## src/rtl/dsi_pkg.sv

```systemverilog
// DSI receive-path package: data-type constants, long/short classification,
// parser FSM states and the Hamming parity masks shared with the assembler.
package dsi_pkg;

  localparam logic [5:0] DT_VSS        = 6'h01;
  localparam logic [5:0] DT_HSS        = 6'h21;
  localparam logic [5:0] DT_BLANK      = 6'h19;
  localparam logic [5:0] DT_RGB888     = 6'h3E;
  localparam logic [5:0] DT_DCS_SHORT0 = 6'h05;
  localparam logic [5:0] DT_DCS_SHORT1 = 6'h15;
  localparam logic [5:0] DT_DCS_LONG   = 6'h39;

  typedef enum logic [1:0] {
    S_HDR,
    S_PAY,
    S_CRC,
    S_DISCARD
  } parser_state_t;

  // Parity masks over header bits [31:8] (mask bit i = header bit 8+i).
  // Index p gives ECC bit p; ECC[7:6] are always zero.
  localparam logic [5:0][23:0] ECC_MASKS = {
    24'hEFFC00,  // P5
    24'hDF03F0,  // P4
    24'hB8E38E,  // P3
    24'h749A6D,  // P2
    24'hF2555B,  // P1
    24'hF12CB7   // P0
  };

  function automatic logic [5:0] ecc_parity(input logic [23:0] d);
    logic [5:0] par;
    par = '0;
    for (int p = 0; p < 6; p++) begin
      par[p] = ^(d & ECC_MASKS[p]);
    end
    return par;
  endfunction

  function automatic logic is_long_dt(input logic [5:0] dt);
    case (dt)
      6'h09, 6'h19, 6'h29, 6'h39,
      6'h0C, 6'h1C, 6'h2C,
      6'h0D, 6'h1D, 6'h3D,
      6'h0E, 6'h1E, 6'h2E, 6'h3E: return 1'b1;
      default:                    return 1'b0;
    endcase
  endfunction

  // Byte count (0..4) to a low-aligned byte strobe.
  function automatic logic [3:0] bytes_to_strb(input logic [2:0] n);
    case (n)
      3'd0:    return 4'b0000;
      3'd1:    return 4'b0001;
      3'd2:    return 4'b0011;
      3'd3:    return 4'b0111;
      default: return 4'b1111;
    endcase
  endfunction

endpackage

```

## src/rtl/packets_parser_if.sv

```systemverilog
// Received word stream from the lanes receiver into the packet parser.
interface packets_parser_if;
  logic [31:0] iface_read_data;
  logic [3:0]  iface_read_strb;
  logic        iface_read_valid;
  logic        iface_last_word;

  modport master (
    output iface_read_data,
    output iface_read_strb,
    output iface_read_valid,
    output iface_last_word
  );

  modport slave (
    input iface_read_data,
    input iface_read_strb,
    input iface_read_valid,
    input iface_last_word
  );
endinterface

```

## src/rtl/crc_calculator.sv

```systemverilog
// CRC-16/CCITT, reflected (poly 0x8408), init 0xFFFF, no final xor.
// Consumes up to four bytes per valid cycle, byte0 first, per strobe bit.
// Only compiled into builds with DSI_PARSER_CRC_CHECK_EN.
`ifdef DSI_PARSER_CRC_CHECK_EN
module crc_calculator (
  input  logic        clk,
  input  logic        srst,
  input  logic        init,
  input  logic [31:0] data,
  input  logic [3:0]  strb,
  input  logic        valid,
  output logic [15:0] crc
);

  logic [15:0] crc_reg;
  logic [15:0] crc_next;

  function automatic logic [15:0] crc_byte(input logic [15:0] c, input logic [7:0] b);
    logic [15:0] r;
    r = c;
    for (int i = 0; i < 8; i++) begin
      if (r[0] ^ b[i]) r = (r >> 1) ^ 16'h8408;
      else             r = r >> 1;
    end
    return r;
  endfunction

  // Fold the strobed bytes of this word into the running CRC.
  always_comb begin
    crc_next = crc_reg;
    for (int k = 0; k < 4; k++) begin
      if (strb[k]) crc_next = crc_byte(crc_next, data[8*k +: 8]);
    end
  end

  // Running CRC register, restarted on reset or at each new header.
  always_ff @(posedge clk) begin
    if (srst || init) crc_reg <= 16'hFFFF;
    else if (valid)   crc_reg <= crc_next;
  end

  assign crc = crc_reg;

endmodule
`endif

```

## src/rtl/ecc_decoder.sv

```systemverilog
// Combinational DSI header ECC check/correct (SEC-DED).
// A syndrome matching a data column flips that bit; a one-hot syndrome is a
// parity-bit error (data already good); anything else nonzero is fatal.
module ecc_decoder
  import dsi_pkg::*;
(
  input  logic [31:0] hdr_word,
  output logic [23:0] data_corrected,
  output logic        corrected,
  output logic        fatal
);

  logic [23:0] data_rx;
  logic [7:0]  syndrome;
  logic [23:0] flip;

  assign data_rx  = hdr_word[31:8];
  assign syndrome = {2'b00, ecc_parity(data_rx)} ^ hdr_word[7:0];

  // One comparator per data bit against its parity column.
  generate
    for (genvar gi = 0; gi < 24; gi++) begin : g_col
      assign flip[gi] = (syndrome == {2'b00, ECC_MASKS[5][gi], ECC_MASKS[4][gi],
                                      ECC_MASKS[3][gi], ECC_MASKS[2][gi],
                                      ECC_MASKS[1][gi], ECC_MASKS[0][gi]});
    end
  endgenerate

  assign data_corrected = data_rx ^ flip;
  assign corrected      = (|flip) || $onehot(syndrome);
  assign fatal          = (syndrome != 8'h00) && !corrected;

endmodule

```

## src/rtl/packets_parser.sv

```systemverilog
// DSI packet parser: splits the received HS word stream into packets,
// ECC-corrects headers, checks long-packet CRC and streams payload out.
// Build option: DSI_PARSER_CRC_CHECK_EN enables the CRC engine; without it
// the CRC word is consumed and ignored and err_crc stays 0.
module packets_parser
  import dsi_pkg::*;
#(
  parameter int WC_WIDTH      = 16,
  parameter int ERR_CNT_WIDTH = 8
) (
  input  logic                     clk_sys,
  input  logic                     rst_sys,
  packets_parser_if.slave          rx,
  output logic                     hdr_valid,
  output logic [1:0]               hdr_vc,
  output logic [5:0]               hdr_dt,
  output logic [15:0]              hdr_wc,
  output logic                     hdr_long,
  output logic [31:0]              payload_data,
  output logic [3:0]               payload_strb,
  output logic                     payload_valid,
  output logic                     payload_last,
  output logic                     pkt_done,
  output logic                     err_ecc_corrected,
  output logic                     err_ecc_fatal,
  output logic                     err_crc,
  output logic                     err_truncated,
  output logic [ERR_CNT_WIDTH-1:0] err_cnt_ecc,
  output logic [ERR_CNT_WIDTH-1:0] err_cnt_crc
);

  parser_state_t state_reg, state_next;
  logic [WC_WIDTH-1:0] remaining_reg, remaining_next;

  logic        hdr_valid_reg, hdr_valid_next;
  logic [1:0]  hdr_vc_reg, hdr_vc_next;
  logic [5:0]  hdr_dt_reg, hdr_dt_next;
  logic [15:0] hdr_wc_reg, hdr_wc_next;
  logic        hdr_long_reg, hdr_long_next;
  logic [31:0] payload_data_reg, payload_data_next;
  logic [3:0]  payload_strb_reg, payload_strb_next;
  logic        payload_valid_reg, payload_valid_next;
  logic        payload_last_reg, payload_last_next;
  logic        pkt_done_reg, pkt_done_next;
  logic        ecc_corr_reg, ecc_corr_next;
  logic        ecc_fatal_reg, ecc_fatal_next;
  logic        crc_err_reg, crc_err_next;
  logic        trunc_reg, trunc_next;
  logic [ERR_CNT_WIDTH-1:0] cnt_ecc_reg, cnt_ecc_next;
  logic [ERR_CNT_WIDTH-1:0] cnt_crc_reg, cnt_crc_next;

  logic        word_in, last_in, strb_ok;
  logic [23:0] hdr_fixed;
  logic        ecc_corr, ecc_fatal;
  logic        long_w, wc_zero;
  logic [2:0]  take_bytes;
  logic [3:0]  take_strb;
  logic [31:0] take_mask;
  logic [31:0] pay_data_w;
  logic        pay_last_w;
  logic        crc_mismatch;

  assign word_in = rx.iface_read_valid;
  assign last_in = rx.iface_read_valid && rx.iface_last_word;
  assign strb_ok = (rx.iface_read_strb == 4'hF);

  ecc_decoder u_ecc (
    .hdr_word       (rx.iface_read_data),
    .data_corrected (hdr_fixed),
    .corrected      (ecc_corr),
    .fatal          (ecc_fatal)
  );

  assign long_w  = is_long_dt(hdr_fixed[21:16]);
  assign wc_zero = (hdr_fixed[15:0] == 16'h0000);

  // Bytes taken from the current payload word: min(4, remaining).
  assign take_bytes = (remaining_reg >= WC_WIDTH'(4)) ? 3'd4 : remaining_reg[2:0];
  assign take_strb  = bytes_to_strb(take_bytes);
  assign pay_last_w = (remaining_reg <= WC_WIDTH'(4));

  generate
    for (genvar gi = 0; gi < 4; gi++) begin : g_mask
      assign take_mask[8*gi +: 8] = {8{take_strb[gi]}};
    end
  endgenerate

  assign pay_data_w = rx.iface_read_data & take_mask;

`ifdef DSI_PARSER_CRC_CHECK_EN
  logic [15:0] crc_value;
  logic        crc_init;
  logic        crc_feed;

  assign crc_init = (state_reg == S_HDR) && word_in;
  assign crc_feed = (state_reg == S_PAY) && word_in;

  crc_calculator u_crc (
    .clk   (clk_sys),
    .srst  (rst_sys),
    .init  (crc_init),
    .data  (pay_data_w),
    .strb  (take_strb),
    .valid (crc_feed),
    .crc   (crc_value)
  );

  assign crc_mismatch = (rx.iface_read_data[15:0] != crc_value);
`else
  assign crc_mismatch = 1'b0;
`endif

  // State and byte-counter register.
  always_ff @(posedge clk_sys) begin
    if (rst_sys) begin
      state_reg     <= S_HDR;
      remaining_reg <= '0;
    end else begin
      state_reg     <= state_next;
      remaining_reg <= remaining_next;
    end
  end

  // Next-state logic; a burst end on a header/CRC word is a normal finish.
  always_comb begin
    state_next = state_reg;
    case (state_reg)
      S_HDR: begin
        if (word_in) begin
          if (!strb_ok || ecc_fatal) state_next = last_in ? S_HDR : S_DISCARD;
          else if (long_w && !last_in) state_next = wc_zero ? S_CRC : S_PAY;
        end
      end
      S_PAY: begin
        if (last_in)                  state_next = S_HDR;
        else if (word_in && pay_last_w) state_next = S_CRC;
      end
      S_CRC: begin
        if (word_in) state_next = S_HDR;
      end
      S_DISCARD: begin
        if (last_in) state_next = S_HDR;
      end
      default: state_next = S_HDR;
    endcase
  end

  // Output decode: header fields, payload word, pulses and error counters.
  always_comb begin
    remaining_next     = remaining_reg;
    hdr_valid_next     = 1'b0;
    hdr_vc_next        = hdr_vc_reg;
    hdr_dt_next        = hdr_dt_reg;
    hdr_wc_next        = hdr_wc_reg;
    hdr_long_next      = hdr_long_reg;
    payload_data_next  = '0;
    payload_strb_next  = '0;
    payload_valid_next = 1'b0;
    payload_last_next  = 1'b0;
    pkt_done_next      = 1'b0;
    ecc_corr_next      = 1'b0;
    ecc_fatal_next     = 1'b0;
    crc_err_next       = 1'b0;
    trunc_next         = 1'b0;
    case (state_reg)
      S_HDR: begin
        if (word_in) begin
          if (!strb_ok) begin
            trunc_next = 1'b1;
          end else if (ecc_fatal) begin
            ecc_fatal_next = 1'b1;
          end else begin
            hdr_valid_next = 1'b1;
            hdr_vc_next    = hdr_fixed[23:22];
            hdr_dt_next    = hdr_fixed[21:16];
            hdr_wc_next    = hdr_fixed[15:0];
            hdr_long_next  = long_w;
            ecc_corr_next  = ecc_corr;
            if (long_w) begin
              remaining_next = WC_WIDTH'(hdr_fixed[15:0]);
              trunc_next     = last_in;
            end else begin
              pkt_done_next = 1'b1;
            end
          end
        end
      end
      S_PAY: begin
        if (word_in) begin
          payload_valid_next = 1'b1;
          payload_data_next  = pay_data_w;
          payload_strb_next  = take_strb;
          payload_last_next  = pay_last_w;
          remaining_next     = remaining_reg - WC_WIDTH'(take_bytes);
          trunc_next         = last_in;
        end
      end
      S_CRC: begin
        if (word_in) begin
          pkt_done_next = 1'b1;
          crc_err_next  = crc_mismatch;
        end
      end
      default: ;
    endcase

    cnt_ecc_next = cnt_ecc_reg;
    if ((ecc_corr_next || ecc_fatal_next) && (cnt_ecc_reg != '1))
      cnt_ecc_next = cnt_ecc_reg + 1'b1;
    cnt_crc_next = cnt_crc_reg;
    if (crc_err_next && (cnt_crc_reg != '1))
      cnt_crc_next = cnt_crc_reg + 1'b1;
  end

  // Registered outputs; everything clears on reset.
  always_ff @(posedge clk_sys) begin
    if (rst_sys) begin
      hdr_valid_reg     <= 1'b0;
      hdr_vc_reg        <= '0;
      hdr_dt_reg        <= '0;
      hdr_wc_reg        <= '0;
      hdr_long_reg      <= 1'b0;
      payload_data_reg  <= '0;
      payload_strb_reg  <= '0;
      payload_valid_reg <= 1'b0;
      payload_last_reg  <= 1'b0;
      pkt_done_reg      <= 1'b0;
      ecc_corr_reg      <= 1'b0;
      ecc_fatal_reg     <= 1'b0;
      crc_err_reg       <= 1'b0;
      trunc_reg         <= 1'b0;
      cnt_ecc_reg       <= '0;
      cnt_crc_reg       <= '0;
    end else begin
      hdr_valid_reg     <= hdr_valid_next;
      hdr_vc_reg        <= hdr_vc_next;
      hdr_dt_reg        <= hdr_dt_next;
      hdr_wc_reg        <= hdr_wc_next;
      hdr_long_reg      <= hdr_long_next;
      payload_data_reg  <= payload_data_next;
      payload_strb_reg  <= payload_strb_next;
      payload_valid_reg <= payload_valid_next;
      payload_last_reg  <= payload_last_next;
      pkt_done_reg      <= pkt_done_next;
      ecc_corr_reg      <= ecc_corr_next;
      ecc_fatal_reg     <= ecc_fatal_next;
      crc_err_reg       <= crc_err_next;
      trunc_reg         <= trunc_next;
      cnt_ecc_reg       <= cnt_ecc_next;
      cnt_crc_reg       <= cnt_crc_next;
    end
  end

  assign hdr_valid         = hdr_valid_reg;
  assign hdr_vc            = hdr_vc_reg;
  assign hdr_dt            = hdr_dt_reg;
  assign hdr_wc            = hdr_wc_reg;
  assign hdr_long          = hdr_long_reg;
  assign payload_data      = payload_data_reg;
  assign payload_strb      = payload_strb_reg;
  assign payload_valid     = payload_valid_reg;
  assign payload_last      = payload_last_reg;
  assign pkt_done          = pkt_done_reg;
  assign err_ecc_corrected = ecc_corr_reg;
  assign err_ecc_fatal     = ecc_fatal_reg;
  assign err_crc           = crc_err_reg;
  assign err_truncated     = trunc_reg;
  assign err_cnt_ecc       = cnt_ecc_reg;
  assign err_cnt_crc       = cnt_crc_reg;

endmodule

```

## src/flat_wrapper.sv

```systemverilog
// flat-port wrapper written by rule: the top's interface ports become plain ports
module packets_parser_flat import dsi_pkg::*;
#(
  parameter int WC_WIDTH      = 16,
  parameter int ERR_CNT_WIDTH = 8
)
  (clk_sys, rst_sys, hdr_valid, hdr_vc, hdr_dt, hdr_wc, hdr_long, payload_data, payload_strb, payload_valid, payload_last, pkt_done, err_ecc_corrected, err_ecc_fatal, err_crc, err_truncated, err_cnt_ecc, err_cnt_crc, rx_iface_read_data, rx_iface_read_strb, rx_iface_read_valid, rx_iface_last_word);
  packets_parser_if rx_i ();
  input  logic clk_sys;
  input  logic rst_sys;
  output logic hdr_valid;
  output logic [1:0] hdr_vc;
  output logic [5:0] hdr_dt;
  output logic [15:0] hdr_wc;
  output logic hdr_long;
  output logic [31:0] payload_data;
  output logic [3:0] payload_strb;
  output logic payload_valid;
  output logic payload_last;
  output logic pkt_done;
  output logic err_ecc_corrected;
  output logic err_ecc_fatal;
  output logic err_crc;
  output logic err_truncated;
  output logic [ERR_CNT_WIDTH-1:0] err_cnt_ecc;
  output logic [ERR_CNT_WIDTH-1:0] err_cnt_crc;
  input wire logic [$bits(rx_i.iface_read_data)-1:0] rx_iface_read_data;
  input wire logic [$bits(rx_i.iface_read_strb)-1:0] rx_iface_read_strb;
  input wire logic [$bits(rx_i.iface_read_valid)-1:0] rx_iface_read_valid;
  input wire logic [$bits(rx_i.iface_last_word)-1:0] rx_iface_last_word;
  assign rx_i.iface_read_data = rx_iface_read_data;
  assign rx_i.iface_read_strb = rx_iface_read_strb;
  assign rx_i.iface_read_valid = rx_iface_read_valid;
  assign rx_i.iface_last_word = rx_iface_last_word;
  packets_parser #(.WC_WIDTH(WC_WIDTH), .ERR_CNT_WIDTH(ERR_CNT_WIDTH)) u_core (.clk_sys(clk_sys), .rst_sys(rst_sys), .rx(rx_i), .hdr_valid(hdr_valid), .hdr_vc(hdr_vc), .hdr_dt(hdr_dt), .hdr_wc(hdr_wc), .hdr_long(hdr_long), .payload_data(payload_data), .payload_strb(payload_strb), .payload_valid(payload_valid), .payload_last(payload_last), .pkt_done(pkt_done), .err_ecc_corrected(err_ecc_corrected), .err_ecc_fatal(err_ecc_fatal), .err_crc(err_crc), .err_truncated(err_truncated), .err_cnt_ecc(err_cnt_ecc), .err_cnt_crc(err_cnt_crc));
endmodule
```

## config.mk

```make
export PLATFORM = asap7
export DESIGN_NAME = packets_parser_flat
export DESIGN_NICKNAME = d
export VERILOG_FILES = /design/src/rtl/dsi_pkg.sv /design/src/rtl/packets_parser_if.sv /design/src/rtl/crc_calculator.sv /design/src/rtl/ecc_decoder.sv /design/src/rtl/packets_parser.sv /design/src/flat_wrapper.sv
export SDC_FILE = /design/constraint.sdc
export NUM_CORES = 1
export LEC_CHECK = 0
export BUFFER_PORTS_ARGS = -buffer_cell BUFx2_ASAP7_75t_R
export CELL_PAD_IN_SITES_DETAIL_PLACEMENT = 1
export CELL_PAD_IN_SITES_GLOBAL_PLACEMENT = 2
export CORE_UTILIZATION = 37
export CORNER = BC
export DETAILED_ROUTE_END_ITERATION = 10
export PLACE_DENSITY_LB_ADDON = 0.08
export SYNTH_ARGS = -nofsm -noshare
export SYNTH_HDL_FRONTEND = slang
export SYNTH_HIERARCHICAL = 1
export SYNTH_MINIMUM_KEEP_SIZE = 0
export SYNTH_SLANG_ARGS = --single-unit
```

## constraint.sdc

```tcl
# times in ps, capacitances in fF
create_clock -name clk_sys -period 560 [get_ports clk_sys]
set_input_delay 84 -clock clk_sys [delete_from_list [all_inputs] [get_ports clk_sys]]
set_output_delay 84 -clock clk_sys [all_outputs]
set_load 1 [all_outputs]
```

Word level (Yosys, flattened, before mapping). Memories as Yosys holds them, arrays and structs flattened. Index checks and enable logic that the tools add are counted.

Flip-flop bits (word level): 94. Bits in latches: 0. Bits in writable memories: 0. Memory bits (read-only): 64. Bits of input ports: 40. Output and inout bits: 85. Logic and storage cells: 146. Memories: 1.

Memories: (no name shown) (words 64, width 1, read ports 1, clocked after Yosys merged registers in 0, write ports 0, RTL line dsi_pkg.sv:41) `case (dt)`.

$add $sub $neg: 9. Multipliers: 0. Divide/modulo/power cells: 0. $lt $le $gt $ge: 2. Equal/unequal tests: 42. Shifts and indexed selects: 0. Multiplexer cells: 39. Bitwise logic cells: 8. Reduce and logical (&&, ||, !) cells: 29.

Operators with widths (number): parity 24 bit (6); equality test 8 x 6 -> 1 bit, second input constant (13); 2-to-1 mux 16 bit (5); equality test 8 x 5 -> 1 bit, second input constant (7); AND 32 bit (1); one-hot mux 16 bit (2 select lines) (1); equality test 8 x 4 -> 1 bit, second input constant (3); OR reduction 24 bit (1); XOR 24 bit (1); 2-to-1 mux 1 bit (19); 2-to-1 mux 2 bit (9); >= comparator 16 x 3 -> 1 bit, second input constant (1); <= comparator 16 x 3 -> 1 bit, second input constant (1); zero test 16 bit (1); one-hot mux 4 bit (4 select lines) (1); subtractor 16 x 3 -> 16 bit (1); adder 1 x 1 -> 2 bit (4); adder 8 x 1 -> 8 bit, second input constant (1); equality test 8 x 3 -> 1 bit, second input constant (1); != test 2 bit, second input constant (4); != test 8 bit, second input constant (1); one-hot mux 2 bit (4 select lines) (1); nonzero test 8 bit (1); XOR 6 x 8 -> 8 bit (1); 25 further kinds (44).

Logic depth before layout (Yosys ltp). Gate-level depths: netlist of run 1.

Depth after elaboration: 15. Mapped depth: 18.

Modules after synthesis. The synthesis of run 1 kept the hierarchy.

By module, submodules not included: packets_parser (instances 1, cells an instance 475, area an instance 60.449 µm², seq. area each 27.410 µm²); ecc_decoder (instances 1, cells an instance 188, area an instance 25.034 µm², seq. area each 0.000 µm²).

Least setup slack after synthesis of run 1. No wires, ideal clock.

Kind: input port to flip-flop. Start: input port rx_iface_read_data[29]. End: register u_core.remaining_reg[4]. Arrival: 468.4 ps. Data required time: 544.8 ps. Setup slack: 76.4 ps. Stages: 17. Path buffers: 2. Cell sequence: XNOR2x2 -> XOR2x2 -> XOR2x2 -> XNOR2x2 -> BUFx3 -> NAND2x2 -> OA33x2 -> AND5x1 -> AND4x1 -> AND4x1 -> INVx1 -> AND2x4 -> OA211x2 -> OA211x2 -> BUFx3 -> AOI21x1 -> OA31x2.

Cells in the longest elaborated chain, start to end: 11. Elaborated cells on any way between the ends: 52.

Ends and longest elaborated chain: start, declared (RTL line flat_wrapper.sv:27) `input wire logic [$bits(rx_i.iface_read_data)-1:0] rx_iface_read_data;`; parity 24 bit (RTL line dsi_pkg.sv:35) `par[p] = ^(d & ECC_MASKS[p]);`; XOR 6 x 8 -> 8 bit * (RTL line ecc_decoder.sv:18) `assign syndrome = {2'b00, ecc_parity(data_rx)} ^ hdr_word[7:0];`; adder 1 x 1 -> 2 bit (not written as such) (RTL line ecc_decoder.sv:30) `assign corrected = (|flip) || $onehot(syndrome);`; adder 2 x 2 -> 3 bit (not written as such) (RTL line ecc_decoder.sv:30); adder 3 x 3 -> 4 bit (not written as such) (RTL line ecc_decoder.sv:30); equality test 4 x 1 -> 1 bit (RTL line ecc_decoder.sv:30); logical OR 1 bit (RTL line ecc_decoder.sv:30); zero test 1 bit (RTL line ecc_decoder.sv:31) `assign fatal = (syndrome != 8'h00) && !corrected;`; logical AND 1 bit * (RTL line ecc_decoder.sv:31); via u_core.ecc_fatal (RTL line packets_parser.sv:54) `logic ecc_corr, ecc_fatal;`; != test 2 bit (no source line) *; AND reduction 6 bit (no source line) *; end signal, assigned (RTL line packets_parser.sv:120) `remaining_reg <= remaining_next;`; end, declared (RTL line packets_parser.sv:33) `logic [WC_WIDTH-1:0] remaining_reg, remaining_next;`.

The timed path passes the listed nets; every way through them passes the cells marked *. The select of a mux whose other input is x is not followed. A chain may end at the register's enable or synchronous reset.

Final worst setup path of run 1.
Start: input port rx_iface_read_data[14]. End: register u_core.remaining_reg[0].

Same word-level chain as after synthesis.

==> results of run 1 <==
how the worst max path moves through the flow:
stage / startpoint / endpoint
2_1_floorplan: rx_iface_read_data[29] / u_core/remaining_reg[4]
3_3_place_gp: rx_iface_read_data[28] / u_core/remaining_reg[14]
3_5_place_dp: rx_iface_read_data[16] / u_core/remaining_reg[14]
4_1_cts: rx_iface_read_data[28] / u_core/remaining_reg[0]
5_1_grt: rx_iface_read_data[28] / u_core/remaining_reg[0]
6_report: rx_iface_read_data[14] / u_core/remaining_reg[0]
stage by stage:
stage	utilization	hold slack, ps	setup WS (ps)
final	0.434	45.2	76.2
after global routing	0.434	43.5	64.8
after CTS	0.434	44.0	79.1
after detailed placement	0.424	44.6	21.7
after global placement	0.424	44.3	24.0
after floorplan	-	39.1	76.4
layout make-up:
type                            count  area share
Multi-Input combinational cell    435       0.519
Tap cell                          110      0.0329
Clock buffer                       14      0.0223
Timing Repair Buffer              125      0.0968
Clock inverter                      2     0.00194
Tie cell                            9     0.00404
Sequential cell                    94       0.281
Inverter                           93      0.0420
power breakdown:
| group | total (mW) | internal, mW | switching, mW |
|---|---|---|---|
| Combinational | 0.495 | 0.220 | 0.275 |
| Clock | 0.199 | 0.105 | 0.0938 |
| Sequential | 0.281 | 0.270 | 0.0110 |
logic make-up after synthesis:
kind of cell | Yosys count | share of synthesized area
AO/OA/AOI/OAI | 113 | 0.151
XOR/XNOR | 95 | 0.184
buffers and inverters | 133 | 0.0872
flip-flops | 94 | 0.321
other | 1 | 0.000512
AND/OR/NAND/NOR | 227 | 0.257
per-layer routing:
| metal | vias to the layer above | routed length (um) | GRT usage | share of wire |
|---|---|---|---|---|
| M2 | 3352 | 848 | 0.192 | 0.39 |
| M5 | 0 | 82 | 0.0275 | 0.038 |
| M6 | 0 | 0 | 0 | 0 |
| M3 | 288 | 1100 | 0.186 | 0.51 |
| M7 | - | 0 | 0 | 0 |
| M4 | 95 | 124 | 0.0228 | 0.058 |
| M1 | 2337 | - | - | - |
synthesized netlist by cell type, drive strengths merged:
library cell   n
AO21          26
DFFHQN        94
OA21          16
AOI211         2
OAI22          3
AND4          18
OAI21         10
OR4           12
OR3           36
XOR2           8
XNOR2         87
OA211         33
OR5            5
OA31           2
AND5           4
AO32           4
AND3          30
OR2           25
NOR2           8
AND2          46
NAND2         33
AO221          1
INV           93
NAND3          7
AOI21         11
AOI221         1
AO22           2
AO211          1
OA33           1
BUF           40
NOR3           3
TIELO          1
==> results.md, run 1 <==
* Yosys reg bits at 94
* Max Cap Violations at 0
* Final period utilization at 0.864
* Die W at 17.2 um
* DR vias/cell at 6.88
* Post-route minimum period at 484 ps
* CTS resizes at 0
* Antenna diode count at 0
* Crit path required time at 598 ps
* Cell Pwr Density at 10000 nW/um^2
* Placed cells at 866
* Worst-Skew Late Latency at 50 ps
* Postcts setup bufs at 0
* 1st-iter DRT viols at 78
* Final Hold Vio Count at 0
* Most common cell after layout, fill and taps aside: BUFx2
* Critical register-to-register path endpoint: u_core/payload_data[23]
* Final wirelength at 2160 um
* CP Data Arrival Time at 522 ps
* Clock slew at reported path FFs at 22 ps
* Clock root cell: BUFx4
* Area occupied by multi-input gates at 50.6 um^2
* CP max stage delay at 41 ps
* Setup Viol. Count Final at 0
* CTS HTree Levels at 3
* HP Class: register to register
* Synth Instances at 663
* Final-stage net count at 807
* CP most frequent cell: XNOR2x1
* Synth area leader: DFFHQNx1
* Layout area overhead at 14.0%
* Post-synthesis cell area at 85.5 um^2
* Die height at 17.2 um
* Outcome: finished, final reports clean
* RSZ-0062 raised after global routing: false
* Clock Skews at 3.16 ps
* Syn. warnings at 34
* Placed Area at 95.1 um^2
* Setup TNS at 0 ps
* Finished Cell Area at 97.5 um^2
* Max reg flops at 32
* Vias in the first global route at 6002
* Core area at 225 um^2
* Final HPWL DP at 1730 um
* Final Max Slew Viols at 0
* GP Congestion at 0.605
* Worst vdd ir at 2180 uV
* Clock buffer depth at 2
* Via count at 6072
* Critical path cell sequence: BUFx2, XNOR2x1, XNOR2x1, XNOR2x1, XNOR2x2, NAND3x1, OA21x2, AO211x2, AND5x1, AND4x1, AND4x1, INVx1, AND2x4, OA211x2, OA211x2, BUFx3, AO21x1, AOI21x1
* CP max stage cell: OA211x2
* Initial Utilization at 0.381
* Pre-antenna DRT Iters at 4
* Post-synth top area share at 0.321
* Seq/Total Area, Yosys at 0.321
* Routed WL per cell at 2.44 um
* First-pass GRT wire length at 3290 um
* CTS Sinks at 94
* Port Buf Inserts at 115
* GR Overflow Total at 0
* Pin count of the biggest net entering global routing at 50
* Most frequent cells in the layout: BUFx2, DFFHQNx1, INVx1
* Fill count at 1477
* R2R depth at 5
* Critical path class: primary input to register
* Largest delay share family, worst path: compound AO/OA/AOI/OAI gates
* FF-to-FF Start: u_core/state_reg[1]
* CTS tree: done
* CP Launch Type: primary input
* R2r setup slk at 307 ps
* HP Start: u_core/hdr_wc[3]
* Max Freq at 2.07 GHz
* TritonCTS buffer count at 9
* Reg area at 27.4 um^2
* Critical path buffers and inverters at 3
* P_leak at 67.9 nW
* # rows at 55
* Hold Path Depth at 1
* CTS Hold Bufs at 0
* Slew of the pin with the lowest slew margin at 112 ps
* Synth cell types at 44
* Final Power at 0.975 mW
* Crit end category: register
* Hold path endpoint: u_core/hdr_wc[3]
* Synth area leaders: DFFHQNx1, XNOR2x2, XNOR2x1
* Non-filler cells in the finished layout at 882
* I/O pins at 125
* CP Depth at 18
* Crit Path Max Fanout at 16
* Post-Syn Area per Cell at 0.129 um^2
* Die Area at 296 um^2
* Rel. slew slack at 0.649
* Share of cells above drive strength 1 at 0.435
* GRT Total Usage at 0.0882
* Antenna-violating nets left at 0
* # DRC at 0
(Power assumes the default switching activity.)
==> inputs of run 2 (changes only) <==
- clock period: 560 -> 510 ps (I/O delays scaled with it)
==> results.md, run 2 (synthesis results as in run 1) <==
* Max Cap Violations at 0 (unchanged)
* P_leak at 70.7 nW (+4.0%)
* FF-to-FF Start: u_core/state_reg[0]
* Placed Area at 97.3 um^2 (+2.3%)
* Port Buf Inserts at 115 (unchanged)
* Worst vdd ir at 3210 uV (+48%)
* Final worst slack at 46.9 ps (-29.3 ps)
* Setup Viol. Count Final at 0 (unchanged)
* Clock root cell: BUFx4
* GRT Total Usage at 0.0887 (+0.000435)
* Non-filler cells in the finished layout at 908 (+2.9%)
* Clock slew at reported path FFs at 22 ps (about the same)
* Hold Path Depth at 2 (+1)
* Core area at 225 um^2 (unchanged)
* First-pass GRT wire length at 3330 um (+1.3%)
* Antenna-violating nets left at 0 (unchanged)
* Final wirelength at 2130 um (-1.3%)
* RSZ-0062 raised after global routing: false
* Finished Cell Area at 99.9 um^2 (+2.5%)
* HP Start: rx_iface_read_data[2]
* TritonCTS buffer count at 9 (unchanged)
* Rel. slew slack at 0.650 (about the same)
* CP Data Arrival Time at 500 ps (-22 ps)
* Worst-Skew Late Latency at 50 ps (about the same)
* Critical path class: primary input to register
* Pint at 0.707 mW (+19%)
* Cell Pwr Density at 11400 nW/um^2 (+14%)
* Slew of the pin with the lowest slew margin at 112 ps (-0.0350 ps)
* Final Hold Vio Count at 0 (unchanged)
* Routed WL per cell at 2.34 um (-4.1%)
* Post-route minimum period at 463 ps
* CTS tree: done
* Placed cells at 892 (+3.0%)
* Crit Path Max Fanout at 18 (+2)
* Outcome: finished, final reports clean
* Crit end category: register
* I/O pins at 125 (unchanged)
* CTS HTree Levels at 3 (unchanged)
* Vias in the first global route at 6246 (+4.1%)
* HP Class: primary input to register
* Final-stage net count at 833 (+3.2%)
* # DRC at 0 (unchanged)
* Antenna diode count at 0 (unchanged)
* GP Congestion at 0.574 (-5.3%)
* Layout area overhead at 16.9%
* CP Launch Type: primary input
* Share of cells above drive strength 1 at 0.454 (+0.0184)
* Sequential power share at 0.271 (-0.017)
* Max reg flops at 32 (unchanged)
* DR vias/cell at 6.83 (-0.75%)
* Switching share of power at 0.379 (-0.0112)
* Max Freq at 2.16 GHz
* Die W at 17.2 um (unchanged)
* CTS resizes at 0 (unchanged)
* Pin count of the biggest net entering global routing at 50 (unchanged)
* # rows at 55 (unchanged)
* Hold_ws at 39.7 ps (-5.51 ps)
* Die Area at 296 um^2 (unchanged)
* Initial Utilization at 0.381 (unchanged)
* 1st-iter DRT viols at 99 (+27%)
* CTS Hold Bufs at 0 (unchanged)
* Share of total power in combinational logic at 0.519 (+0.011)
* Most common cell after layout, fill and taps aside: BUFx2
* Final Max Slew Viols at 0 (unchanged)
* Clock buffer depth at 2 (unchanged)
* Switching pwr at 0.431 mW (+13%)
* Crit path required time at 547 ps (-51 ps)
* Clock Skews at 3.27 ps (+0.113 ps)
* Most frequent cells in the layout: BUFx2, DFFHQNx1, INVx1
* GR Overflow Total at 0 (unchanged)
* R2R depth at 6 (+1)
* Pre-antenna DRT Iters at 3 (-1)
* Final period utilization at 0.908
* Postcts setup bufs at 0 (unchanged)
* Final HPWL DP at 1730 um (about the same)
* Pre-CTS WS at -3.38 ps (-25.1 ps)
* Die height at 17.2 um (unchanged)
* Worst Setup SP: rx_iface_read_data[30]
* CTS Sinks at 94 (unchanged)
* Via count at 6204 (+2.2%)
* Clock Power Share at 0.210 (+0.006)
-- run 2: final cells by class --
| type | count | area [um^2] |
|---|---|---|
| fill | 1462 | 125 |
| multi-input combinational | 435 | 50.6 |
| sequential | 94 | 27.4 |
| timing repair buffer | 151 | 11.6 |
| inverter | 93 | 4.10 |
| tap | 110 | 3.21 |
| clock buffer | 14 | 2.42 |
| tie | 9 | 0.394 |
| clock inverter | 2 | 0.248 |
-- run 2: critical path, cell delays in order --
cell     delay, ps
BUFx2           18
XNOR2x2         31
XOR2x2          27
XNOR2x2         28
XNOR2x2         34
OR5x1           27
AO211x2         18
AND5x1          30
AND4x1          24
AND4x1          25
INVx1           10
AND2x4          17
OA211x2         26
OA211x2         41
BUFx3           30
AO21x1          20
AOI21x1          9
-- run 2: per-layer routing --
layer  vias to the layer above  wire length, um  track usage
M7                           -                0            0
M6                           0                0            0
M5                           0               85       0.0269
M4                          88              156       0.0298
M3                         305             1070        0.184
M2                        3423              813        0.190
M1                        2388                -            -
-- run 2: power by group through the flow --
stage          combinational [mW]  sequential, mW  clock (mW)
2_1_floorplan               0.480           0.315           0
3_3_place_gp                0.587           0.320           0
3_5_place_dp                0.589           0.320           0
4_1_cts                     0.590           0.309       0.242
5_1_grt                     0.613           0.310       0.249
6_report                    0.591           0.309       0.238
-- run 2: final timing paths --
check                                                 to  slack [ps]
worst max-delay path            u_core/remaining_reg[12]          47
worst min-delay path              u_core/payload_data[2]          40
worst max register to register   u_core/payload_data[21]         255
worst min register to register          u_core/hdr_wc[3]          46
-- run 2: through the flow --
stage          power (mW)   util  setup TNS (ps)
5_1_grt              1.17  0.445               0
4_1_cts              1.14  0.445               0
3_5_place_dp        0.909  0.433           -6.80
6_report             1.14  0.445               0
3_3_place_gp        0.907  0.433           -1.19
2_1_floorplan       0.795      -               0
